$ cat src/rtl/cordic_input_sequencer_pkg.sv
// rtl/cordic_input_sequencer_pkg.sv - shared state encodings, widths and function-code helpers
package cordic_input_sequencer_pkg;

  localparam int OPW              = 16;
  localparam int RESW             = 32;
  localparam int MAX_FUNC_DEFAULT = 8;

  typedef enum logic [2:0] {
    ST_IDLE   = 3'd0,
    ST_FUNC   = 3'd1,
    ST_OP1    = 3'd2,
    ST_OP2    = 3'd3,
    ST_START  = 3'd4,
    ST_WAIT   = 3'd5,
    ST_RESULT = 3'd6
  } seq_state_e;

  // Codes 0, 1 and 7 take two operands; every other legal code takes one.
  function automatic logic is_two_operand(input logic [3:0] code);
    return (code == 4'd0) || (code == 4'd1) || (code == 4'd7);
  endfunction

endpackage

$ cat src/rtl/st_conditioner.sv
// rtl/st_conditioner.sv - step button synchroniser, debounce and single-pulse press detector
module st_conditioner #(
  parameter int DEBOUNCE_CYCLES = 1
) (
  input  logic clk,
  input  logic rst_n,
  input  logic st_i,
  output logic press_o
);

  localparam int CW = (DEBOUNCE_CYCLES < 1) ? 1 : $clog2(DEBOUNCE_CYCLES + 1);
  localparam logic [CW-1:0] CNT_LAST = CW'(DEBOUNCE_CYCLES - 1);
  localparam logic [CW-1:0] CNT_SAT  = CW'(DEBOUNCE_CYCLES);

  logic [1:0]    sync_q;
  logic [CW-1:0] cnt_q, cnt_d;
  logic          press_q, press_d;

  // Counter saturates while held so a long press yields a single pulse.
  always_comb begin
    cnt_d   = cnt_q;
    press_d = sync_q[1] && (cnt_q == CNT_LAST);
    if (!sync_q[1]) begin
      cnt_d = '0;
    end else if (cnt_q != CNT_SAT) begin
      cnt_d = cnt_q + 1'b1;
    end
  end

  always_ff @(posedge clk) begin
    if (!rst_n) begin
      sync_q  <= 2'b00;
      cnt_q   <= '0;
      press_q <= 1'b0;
    end else begin
      sync_q  <= {sync_q[0], st_i};
      cnt_q   <= cnt_d;
      press_q <= press_d;
    end
  end

  assign press_o = press_q;

endmodule

$ cat src/rtl/cordic_input_sequencer.sv
// rtl/cordic_input_sequencer.sv - button-stepped entry of function code and operands for a CORDIC core
module cordic_input_sequencer
  import cordic_input_sequencer_pkg::*;
#(
  parameter int DEBOUNCE_CYCLES = 1,
  parameter int MAX_FUNC        = MAX_FUNC_DEFAULT
) (
  input  logic            clk,
  input  logic            rst_n,
  input  logic            st,
  input  logic [OPW-1:0]  sw_in,
  input  logic            core_done,
  input  logic [RESW-1:0] core_result,
  output logic [3:0]      func,
  output logic [OPW-1:0]  op1,
  output logic [OPW-1:0]  op2,
  output logic            go,
  output logic [RESW-1:0] result,
  output logic            result_valid,
  output logic [2:0]      phase,
  output logic            err
);

  localparam logic [3:0] MAX_CODE = 4'(MAX_FUNC);

  seq_state_e      state_q;
  logic [3:0]      func_q;
  logic [OPW-1:0]  op1_q, op2_q;
  logic [RESW-1:0] result_q;
  logic            go_q, result_valid_q, err_q;
  logic            press;

  st_conditioner #(
    .DEBOUNCE_CYCLES(DEBOUNCE_CYCLES)
  ) u_st_conditioner (
    .clk    (clk),
    .rst_n  (rst_n),
    .st_i   (st),
    .press_o(press)
  );

  // Presses are only consulted in entry states, so START/WAIT presses drop on the floor.
  always_ff @(posedge clk) begin
    if (!rst_n) begin
      state_q        <= ST_IDLE;
      func_q         <= '0;
      op1_q          <= '0;
      op2_q          <= '0;
      result_q       <= '0;
      go_q           <= 1'b0;
      result_valid_q <= 1'b0;
      err_q          <= 1'b0;
    end else begin
      go_q <= 1'b0;
      case (state_q)
        ST_IDLE: if (press) state_q <= ST_FUNC;
        ST_FUNC: begin
          if (press) begin
            if (sw_in[3:0] <= MAX_CODE) begin
              func_q <= sw_in[3:0];
              err_q  <= 1'b0;
              if (is_two_operand(sw_in[3:0])) begin
                state_q <= ST_OP1;
              end else begin
                op1_q   <= '0;
                state_q <= ST_OP2;
              end
            end else begin
              err_q <= 1'b1;
            end
          end
        end
        ST_OP1: begin
          if (press) begin
            op1_q   <= sw_in;
            state_q <= ST_OP2;
          end
        end
        ST_OP2: begin
          if (press) begin
            op2_q   <= sw_in;
            go_q    <= 1'b1;
            state_q <= ST_START;
          end
        end
        ST_START: state_q <= ST_WAIT;
        ST_WAIT: begin
          if (core_done) begin
            result_q       <= core_result;
            result_valid_q <= 1'b1;
            state_q        <= ST_RESULT;
          end
        end
        ST_RESULT: begin
          if (press) begin
            result_valid_q <= 1'b0;
            state_q        <= ST_FUNC;
          end
        end
        default: state_q <= ST_IDLE;
      endcase
    end
  end

  assign func         = func_q;
  assign op1          = op1_q;
  assign op2          = op2_q;
  assign go           = go_q;
  assign result       = result_q;
  assign result_valid = result_valid_q;
  assign phase        = state_q;
  assign err          = err_q;

endmodule

$ cat config.mk
export PLATFORM = ihp-sg13g2
export DESIGN_NAME = cordic_input_sequencer
export DESIGN_NICKNAME = d
export VERILOG_FILES = /design/src/rtl/cordic_input_sequencer_pkg.sv /design/src/rtl/st_conditioner.sv /design/src/rtl/cordic_input_sequencer.sv
export SDC_FILE = /design/constraint.sdc
export NUM_CORES = 1
export LEC_CHECK = 0
export BUFFER_PORTS_ARGS = -buffer_cell sg13g2_buf_2
export CAP_MARGIN = 10
export CELL_PAD_IN_SITES_DETAIL_PLACEMENT = 2
export CELL_PAD_IN_SITES_GLOBAL_PLACEMENT = 2
export CORE_ASPECT_RATIO = 0.7
export CORE_MARGIN = 20
export CORE_UTILIZATION = 36
export CTS_CLUSTER_DIAMETER = 60
export DETAILED_ROUTE_END_ITERATION = 16
export MAX_ROUTING_LAYER = Metal4
export PLACE_DENSITY = 0.87
export SYNTH_ARGS = -nofsm -noshare
export SYNTH_HDL_FRONTEND = slang
export SYNTH_SLANG_ARGS = --single-unit
$ cat constraint.sdc
create_clock -name clk -period 2.1 [get_ports clk]
set_clock_uncertainty 0.05 [all_clocks]
set_input_delay 0.42 -clock clk [delete_from_list [all_inputs] [get_ports clk]]
set_output_delay 0.42 -clock clk [all_outputs]
set_load 0.05 [all_outputs]
After elaboration in Yosys (flattened, before gate mapping)

Index checks and enable logic that the tools add are counted.

Add/subtract/negate cells: 1
Order comparisons: 1
Equal/unequal tests: 16
Mux-type cells: 19
Bitwise operators: 1
Reduce and logical (&&, ||, !) cells: 17

Operators with widths:

| operator                                                                 | count |
|---|---|
| 16-bit 2-to-1 mux                                                        | 4 |
| 16-bit one-hot mux with 2 select lines                                   | 1 |
| 3-bit 2-to-1 mux                                                         | 6 |
| 3-bit one-hot mux with 6 select lines                                    | 1 |
| 2-bit by 1-bit inequality test with 1-bit output (second input constant) | 5 |
| 2-bit AND reduction                                                      | 5 |
| 3-bit equality test (second input constant)                              | 3 |
| 3-bit by 2-bit equality test with 1-bit output (second input constant)   | 2 |
| 1-bit 2-to-1 mux                                                         | 6 |
| 2-bit inequality test (second input constant)                            | 3 |
| 3-bit AND reduction                                                      | 2 |
| 6-bit AND reduction                                                      | 1 |
| 5-bit AND reduction                                                      | 1 |
| 4-bit by 1-bit equality test with 1-bit output (second input constant)   | 1 |
| 4-bit by 3-bit equality test with 1-bit output (second input constant)   | 1 |
| 4-bit less-or-equal comparator (second input constant)                   | 1 |
| 4-bit logical NOT                                                        | 1 |
| 2-bit nonzero test                                                       | 2 |
| 3-bit by 1-bit equality test with 1-bit output (second input constant)   | 1 |
| 3-bit logical NOT                                                        | 1 |
| 1-bit logical OR                                                         | 2 |
| 1-bit one-hot mux with 2 select lines                                    | 1 |
| 2-bit OR reduction                                                       | 1 |
| 1-bit adder (second input constant)                                      | 1 |
| other kinds (2)                                                          | 2 |

Register bits after elaboration: 78
Input bits: 52
Output and inout bits: 74
Logic and storage cells: 66

Longest topological paths before layout

Gate-level depths: netlist (run 1).

Depth after elaboration: 7
Depth in mapped cells: 7
Mapped depth without buffers: 5

Cells and area by module

Synthesis (run 1) repeated with hierarchy kept, for this count alone.

Cells, all modules: 362
Area, all modules: 6579.0 um2

By module, submodules not included:

| module                 | instances | cells an instance | area an instance (um2) | seq. area each (um2) |
|---|---|---|---|---|
| cordic_input_sequencer | 1         | 353               | 6334.0                 | 3625.2 |
| st_conditioner         | 1         | 9                 | 244.9                  | 196.0 |

Worst setup path after synthesis (run 1)

Ideal clock, no wire load.

Path kind: register to register
Start: reg state_q[1] (netlist: phase[1])
End: reg op1_q[2] (netlist: op1[2])
Library setup time: 0.126 ns
Arrival time: 1.074 ns
Required time: 1.924 ns
Path slack: 0.849 ns
Cell stages (with the launch flop): 8
Buffers on the path: 2
Clock period less this slack: 1.251 ns
Cells stage by stage: dfrbpq_1 -> nand2b_1 -> nor2_1 -> a221oi_1 -> buf_4 -> buf_16 -> o21ai_1 -> a21oi_1

Longest elaborated chain between the ends: 3
Elaborated cells between the ends (all ways): 9
Those cells by class: 6 x eq/ne; 1 x mux; 2 x reduce/logical

Ends and longest elaborated chain:

| what                                                                                                                    | RTL line                     | source |
|---|---|---|
| start: declaration                                                                                                      | cordic_input_sequencer.sv:26 | `seq_state_e state_q;` |
| start signal: assignment                                                                                                | cordic_input_sequencer.sv:45 | `state_q <= ST_IDLE;` |
| start signal: assignment                                                                                                | cordic_input_sequencer.sv:56 | `ST_IDLE: if (press) state_q <= ST_FUNC;` |
| start signal: assignment                                                                                                | cordic_input_sequencer.sv:63 | `state_q <= ST_OP1;` |
| 3-bit by 1-bit equality test with 1-bit output / 3-bit by 2-bit equality test with 1-bit output (equally long branches) | cordic_input_sequencer.sv:55 | `case (state_q)` |
| 2-bit inequality test (no line) (tied with other cells)                                                                 | n/a                          |  |
| 5-bit AND reduction (no line)                                                                                           | n/a                          |  |
| end signal: assignment                                                                                                  | cordic_input_sequencer.sv:75 | `op1_q <= sw_in;` |
| end: declaration                                                                                                        | cordic_input_sequencer.sv:28 | `logic [OPW-1:0] op1_q, op2_q;` |

Several ways; a longest one is shown, not always the timed one.
A chain may end at the register's enable or synchronous reset.

Worst setup path in the final report (run 1)

Start: reg state_q[2] (netlist: phase[2])
End: reg result_q[30] (netlist: result[30])

Longest elaborated chain between the ends: 2

Ends and longest elaborated chain:

| what                          | RTL line                     | source |
|---|---|---|
| 3-bit equality test           | cordic_input_sequencer.sv:55 |  |
| 2-bit AND reduction (no line) | n/a                          |  |
| end signal: assignment        | cordic_input_sequencer.sv:89 | `result_q <= core_result;` |
| end: declaration              | cordic_input_sequencer.sv:29 | `logic [RESW-1:0] result_q;` |

No other way between the ends.

==> summary.md, run 1 <==
Place
- Cells after DPL: 579
- placed standard-cell area: 8080 sq um
- final weighted congestion in routability-driven placement: 0.652
- quantity of I/O buffers inserted on ports: 125
- half-perimeter wire length after placement: 13,700 microns

GRT
- vias in the first global route: 3,567
- global-route wire length before repair: 26,000 microns
- pin count of the biggest net entering global routing: 17
- global-route total usage across every layer: 10.4%
- grt total ovfl: 0
- initial antenna violation count: 0

Outcome
- run status: complete, but fails checks
- violations in the final reports: max-fanout violations

Floorplanning
- starting density of the core: 38.2%
- Chip Width: 200 microns
- row count: 28
- number of top-level pins: 126
- Die Area: 30,400 sq um
- area of the core region: 16,900 sq um
- Die H: 152 microns
- inserted tap cell count: 0

Detailed routing
- DR DRC count: 0
- number of vias per cell: 5.29
- routed wire length: 17,200 microns
- TritonRoute pass-1 iters: 4
- violation count after the first detailed-routing iteration: 109
- vias post-DR: 3,166
- wire length per cell after detailed routing: 28.8 microns
- number of antenna-violating nets in the routed design: 0

Timing
- post-layout minimum cycle time: 1570 ps
- FMAX: 638 MHz
- post-route clock period utilization: 74.7%
- normalized max-slew margin: 84.1%
- hold slack final: 176 ps
- number of max-fanout violations in the final report: 1
- Final Max Slew Viols: 0
- Worst Max-Slew Pin Slew: 398 ps
- setup violators final: 0
- Final Hold Fails: 0
- unrepaired setup endpoints after global routing: false
- setup_tns: 0 ps

Setup path
- WP data arrival: 1690 ps
- critical path launch point type: flop
- reg2reg path depth: 7
- setup slack of the worst register-to-register path: 530 ps
- Critical Setup Path Class: flop to flop
- reg2reg start: phase[2]
- capturing element type of the critical path: flop
- largest fanout of any net on the critical path: 8
- start point of the critical path: phase[2]
- endpoint of the worst-slack reg-to-reg timing path: result[30]
- crit path to: result[30]
- required time worst endpoint: 2220 ps

Hold path
- worst hold-check path type: flop to flop

Clock network
- worst skew pair latency: 300 ps
- clock root buffer master: sg13g2_buf_8
- post_cts resized: 0
- number of buffers added to fix hold violations after cts: 0
- H-tree lvl count: 4
- CTS Buf Count: 17
- CTS tree: built
- clock slew at reported path FFs: 30 ps
- number of sinks on the clock net: 78
- Clock Path Buffers: 2
- post-CTS setup buffer count: 0

Layout
- area used by multi-input combinational logic: 2220 sq um
- number of nets in the finished design: 650
- area taken by flip-flops and latches: 3820 sq um
- share of final-layout standard cells stronger than drive strength 1: 24.9%
- area grow syn2layout: 36.9%
- final std cells w/o fill: 598
- fillcell total: 1,099
- Post-Layout Inst Area: 8840 sq um
- antenna diode instance count: 0

Logic synthesis
- number of warnings printed during yosys synthesis: 1
- Netlist Area Pre-Place: 6460 sq um
- cell count after synthesis: 359
- Yosys reg bits: 78
- sequential area share after synthesis: 59.2%
- Avg Cell Area, Syn: 18.0 sq um
- count of unique library cells instantiated by Yosys: 29

Power
- Clock Power Share: 43.3%
- Flop pwr share: 53.7%
- static leakage power: 0.538 uW
- power dissipated by switching net loads: 560 uW
- maximum resistive drop on vdd: 11.0 mV
- pwr/cell area: 425 nW/um^2
- logic gate share of total power: 2.9%
- switching part of the total: 14.9%
- Internal: 3200 uW

Job
- maximum capacitance violations: 0

per-layer routing:
layer,wire [microns],GRT usage [%]
Metal5,0,-
Metal4,163,0
Metal3,7270,11.5
Metal2,9770,19.4
cell usage after synthesis (all sizes together):
cell type	count	share of area, %
or2	1	0.14
nand4	2	0.34
inv	4	0.34
nand2b	36	5.1
xnor2	1	0.22
o21ai	37	5.2
tiehi	1	0.11
a22oi	1	0.17
nor3	5	0.81
a21oi	68	9.6
nand3b	1	0.20
nor2b	6	0.84
a221oi	1	0.22
dfrbpq	78	59
nand2	68	7.7
buf	25	6.0
nor2	10	1.3
and3	1	0.20
and2	6	0.84
nand3	3	0.42
mux2	4	1.1
cell usage in the layout (no fill, tap or decap):
cell type / count
sg13g2_a21oi_1: 68
sg13g2_a221oi_1: 1
sg13g2_a22oi_1: 1
sg13g2_and2_1: 6
sg13g2_and3_1: 1
sg13g2_buf_1: 42
sg13g2_buf_16: 16
sg13g2_buf_2: 126
sg13g2_buf_8: 1
sg13g2_dfrbpq_1: 78
sg13g2_inv_1: 6
sg13g2_mux2_1: 4
sg13g2_nand2_1: 67
sg13g2_nand2_2: 1
sg13g2_nand2b_1: 35
sg13g2_nand2b_2: 1
sg13g2_nand3_1: 3
sg13g2_nand3b_1: 1
sg13g2_nand4_1: 2
sg13g2_nor2_1: 7
sg13g2_nor2_2: 3
sg13g2_nor2b_1: 6
sg13g2_nor3_1: 4
sg13g2_nor3_2: 1
sg13g2_o21ai_1: 37
sg13g2_or2_1: 1
sg13g2_tiehi: 78
sg13g2_xnor2_1: 1
flip-flops by register name, indices dropped and copies added (netlist names):
signal,cells
result,32
op1,16
op2,16
func,4
phase,3
u_st_conditioner.sync_q,2
err,1
go,1
result_valid,1
u_st_conditioner.cnt_q,1
u_st_conditioner.press_o,1
layout make-up:
type | count | area share, %
tie | 78 | 6.40
sequential | 78 | 43.2
timing repair buffer | 168 | 16.4
multi-input combinational | 251 | 25.1
clock inverter | 2 | 0.123
inverter | 4 | 0.246
clock buffer | 17 | 8.48
cells by family (layout without fill, tap and decap cells):
| kind of cell | Yosys count | after routing | synth area share (%) |
|---|---|---|---|
| simple gates | 139 | 139 | 17.9 |
| other cells | 1 | 78 | 0.112 |
| xor+xnor | 1 | 1 | 0.225 |
| flops | 78 | 78 | 59.2 |
| compound gates | 107 | 107 | 15.1 |
| buf+inv | 29 | 191 | 6.32 |
| mux | 4 | 4 | 1.12 |
how the worst min path moves through the flow:
| stage | start | end | cells past startpoint |
|---|---|---|---|
| after global routing | u_st_conditioner.cnt_q | u_st_conditioner.press_o | 1 |
| after detailed placement | u_st_conditioner.cnt_q | u_st_conditioner.press_o | 1 |
| after CTS | u_st_conditioner.cnt_q | u_st_conditioner.press_o | 1 |
| after floorplan | u_st_conditioner.cnt_q | u_st_conditioner.press_o | 1 |
| final | u_st_conditioner.cnt_q | u_st_conditioner.press_o | 1 |
| after global placement | u_st_conditioner.cnt_q | u_st_conditioner.press_o | 1 |
power by group through the flow:
stage	registers [uW]	logic, uW	clock network, uW
after floorplan	2040	50.8	0
after global placement	2040	102	0
after detailed placement	2040	105	0
after CTS	2020	106	1660
after global routing	2020	123	1710
final	2020	110	1630
critical path, stage by stage (launching register included):
cell and delay [ps]:
sg13g2_dfrbpq_1 220, sg13g2_buf_1 170, sg13g2_nor2b_1 190, sg13g2_and3_1 240
sg13g2_buf_1 190, sg13g2_buf_1 210, sg13g2_nand2b_1 130, sg13g2_a21oi_1 60
through the flow:
stage / total power (uW) / utilization [%] / worst slack (ps)
after floorplan: 2090 / - / 849
after global placement: 2140 / 47.8 / 480
after detailed placement: 2140 / 47.8 / 404
after CTS: 3780 / 52.3 / 522
after global routing: 3850 / 52.3 / 392
final: 3760 / 52.3 / 532
Power figures use the tool's default switching activity.
==> run 2: changes to the inputs <==
ABC_AREA = 1   (was not set)
CORE_UTILIZATION = 29   (was 36)
PLACE_DENSITY = 0.78   (was 0.87)
clock period = 1.35 ns   (was 2.1 ns; I/O delays follow)
==> summary.md, run 2 <==
Setup path
- reg2reg start: phase[0], was phase[2]
- start point of the critical path: phase[0], was phase[2]
- reg2reg path depth: 8, was 7
- Critical Setup Path Class: flop to flop, unchanged
- endpoint of the worst-slack reg-to-reg timing path: result[21], was result[30]
- largest fanout of any net on the critical path: 7, was 8
- WP data arrival: 1370 ps, was 1690 ps
- Crit path largest cell delay: 220 ps, was 240 ps
- Slowest cell on crit path: sg13g2_dfrbpq_1, was sg13g2_and3_1
- setup slack of the worst register-to-register path: 90 ps, was 530 ps
- path length in cells of the critical path: 8, was 7
- crit path to: result[21], was result[30]
- Cell Chain, Critical Path: inv_1 -> nor2_1 -> nand3_1 -> buf_4 -> buf_4 -> buf_1 -> buf_1 -> a21oi_1, was buf_1 -> nor2b_1 -> and3_1 -> buf_1 -> buf_1 -> nand2b_1 -> a21oi_1
- required time worst endpoint: 1460 ps, was 2220 ps
- largest delay contributor family on the critical path: buffers and inverters, unchanged
- count of buffering cells on the critical path with inverters included: 5, was 3
- critical path launch point type: flop, unchanged
- capturing element type of the critical path: flop, unchanged

Detailed routing
- number of antenna-violating nets in the routed design: 0, unchanged
- wire length per cell after detailed routing: 25.5 microns, was 28.8 microns
- number of vias per cell: 4.91, was 5.29
- vias post-DR: 3,242, was 3,166
- routed wire length: 16,800 microns, was 17,200 microns
- DR DRC count: 0, unchanged
- violation count after the first detailed-routing iteration: 45, was 109
- TritonRoute pass-1 iters: 4, unchanged

GRT
- pin count of the biggest net entering global routing: 17, unchanged
- global-route total usage across every layer: 9.15%, was 10.4%
- global-route wire length before repair: 26,400 microns, was 26,000 microns
- initial antenna violation count: 0, unchanged
- vias in the first global route: 3,737, was 3,567
- grt total ovfl: 0, unchanged

Logic synthesis
- Synth area leaders: sg13g2_dfrbpq_1, sg13g2_a21oi_1, sg13g2_o21ai_1, was sg13g2_dfrbpq_1, sg13g2_a21oi_1, sg13g2_nand2_1
- count of unique library cells instantiated by Yosys: 22, was 29
- most repeated cell in the gate-level netlist after synthesis: sg13g2_dfrbpq_1, unchanged
- cell count after synthesis: 399, was 359
- Avg Cell Area, Syn: 15.9 sq um, was 18.0 sq um
- cell types with the highest counts after synthesis: sg13g2_dfrbpq_1, sg13g2_inv_1, sg13g2_a21oi_1, sg13g2_o21ai_1, was sg13g2_dfrbpq_1, sg13g2_a21oi_1, sg13g2_nand2_1, sg13g2_o21ai_1, sg13g2_nand2b_1
- top cell type by total area after synthesis: sg13g2_dfrbpq_1, unchanged
- Netlist Area Pre-Place: 6340 sq um, was 6460 sq um
- share of the synthesized area in the top cell type: 60.3%, was 59.2%
- number of warnings printed during yosys synthesis: 1, unchanged
- Yosys reg bits: 78, unchanged
- dominant synthesized flop cell: sg13g2_dfrbpq_1, unchanged
- sequential area share after synthesis: 60.3%, was 59.2%

Clock network
- CTS Buf Count: 17, unchanged
- Clock Path Buffers: 2, unchanged
- number of sinks on the clock net: 78, unchanged
- worst skew pair latency: 300 ps, about the same
- clock slew at reported path FFs: 30 ps, about the same
- H-tree lvl count: 4, unchanged
- clock root buffer master: sg13g2_buf_8, unchanged
- CTS tree: built, unchanged

Layout
- number of nets in the finished design: 699, was 650
- most common cell after layout, fill and taps aside: sg13g2_buf_2, unchanged
- share of final-layout standard cells stronger than drive strength 1: 25.5%, was 24.9%
- number of flip-flops in the largest register: 32, unchanged
- most frequent cells in the layout: sg13g2_buf_2, sg13g2_tiehi, sg13g2_dfrbpq_1, was sg13g2_buf_2, sg13g2_dfrbpq_1, sg13g2_tiehi
- Post-Layout Inst Area: 9180 sq um, was 8840 sq um
- antenna diode instance count: 0, unchanged
- area grow syn2layout: 44.7%, was 36.9%
- final std cells w/o fill: 660, was 598

Timing
- post-layout minimum cycle time: 1260 ps, was 1570 ps
- post-route clock period utilization: 93.1%, was 74.7%
- normalized max-slew margin: 91.3%, was 84.1%
- Final Max Slew Viols: 0, unchanged
- FMAX: 795 MHz, was 638 MHz
- Final Hold Fails: 0, unchanged
- final setup margin: 92.8 ps, was 532 ps
- hold slack final: 84.8 ps, was 176 ps
- Worst Max-Slew Pin Slew: 218 ps, was 398 ps
- number of max-fanout violations in the final report: 1, unchanged
- setup violators final: 0, unchanged

Power
- maximum resistive drop on vdd: 12.6 mV, was 11.0 mV
- static leakage power: 0.787 uW, was 0.538 uW
- pwr/cell area: 699 nW/um^2, was 425 nW/um^2

Place
- placed standard-cell area: 8280 sq um, was 8080 sq um
- final weighted congestion in routability-driven placement: 0.654, was 0.652
- Cells after DPL: 626, was 579
- half-perimeter wire length after placement: 13,900 microns, was 13,700 microns
- quantity of I/O buffers inserted on ports: 125, unchanged
- worst setup slack after placement: 22.3 ps, was 404 ps

Hold path
- hold path startpoint: st, was u_st_conditioner.cnt_q
- worst hold-check path type: primary input to flop, was flop to flop

Floorplanning
- inserted tap cell count: 0, unchanged
- starting density of the core: 29.8%, was 38.2%
- Die H: 164 microns, was 152 microns
- Die Area: 35,500 sq um, was 30,400 sq um
- area of the core region: 21,300 sq um, was 16,900 sq um
- number of top-level pins: 126, unchanged
- row count: 32, was 28
- Chip Width: 217 microns, was 200 microns

Outcome
- run status: complete, but fails checks, unchanged
- violations in the final reports: max-fanout violations, unchanged

Job
- maximum capacitance violations: 0, unchanged

==> run 2: cell count changes in the layout (fill, tap and decap cells not counted), moves of 4 or more <==
cell	before	now
sg13g2_o21ai_1	37	53
sg13g2_buf_2	126	135
sg13g2_nor2_1	7	43
sg13g2_buf_1	42	46
sg13g2_a21oi_1	68	55
sg13g2_and2_1	6	0
sg13g2_nand2_1	67	42
sg13g2_nand2b_1	35	2
sg13g2_mux2_1	4	0
sg13g2_inv_1	6	68
sg13g2_nand3_1	3	18
sg13g2_buf_4	0	4
==> run 2: tightest hold or removal path: cells and delay by family <==
kind	cells	cell delay [ps]
buffers and inverters	2	90
AND/OR/NAND/NOR	1	40
==> run 2: area by class of cell <==
type | count | area (sq um)
clock buffers | 30 | 844
clock inverters | 2 | 10.9
fillers | 1470 | 12100
inverters | 67 | 367
multi-input cells | 230 | 1970
flip-flops and latches | 78 | 3820
tie cells | 78 | 566
repair buffers | 175 | 1590
==> run 2: per-stage QoR <==
step	power (uW)	util, %	setup TNS (ps)
final	6420	43.1	0
after floorplan	3520	-	0
after CTS	6470	42.8	0
after global routing	6630	43.1	-42.6
after detailed placement	3750	38.8	0
after global placement	3730	38.8	0
==> run 2: metal layers <==
layer	part of all wire (%)	vias up	global-route usage [%]	wire [microns]
Metal1	-	1768	-	-
Metal2	57	1457	17.1	9640
Metal3	42	17	10.1	7130
Metal4	0.42	0	0	71
Metal5	0	-	-	0
==> run 2: worst min-delay path by stage <==
stage	cells past startpoint	slack, ps	end
floorplan	1	170	u_st_conditioner.press_o
global placement	1	170	u_st_conditioner.press_o
detailed placement	1	180	u_st_conditioner.press_o
CTS	3	70	u_st_conditioner.sync_q[0]
global route	3	70	u_st_conditioner.sync_q[0]
finish	3	80	u_st_conditioner.sync_q[0]
==> run 2: cell families after synthesis <==
group | count (synthesis) | share of synthesized area [%]
simple gates | 120 | 14.9
compound gates | 110 | 15.9
buf+inv | 90 | 8.81
flops | 78 | 60.3
other cells | 1 | 0.114
==> run 2: power breakdown <==
| group | total, uW | internal (uW) | switching (uW) |
|---|---|---|---|
| Clock | 2690 | 1880 | 802 |
| Combinational | 506 | 180 | 326 |
| Sequential | 3220 | 3200 | 26.6 |
| Total | 6420 | 5260 | 1160 |
==> run 2: repair_timing <==
action                     in CTS  in global routing
resized for setup               0                  6
setup endpoints to repair       0                 34
setup buffers                   0                  2
hold buffers                    0                  0
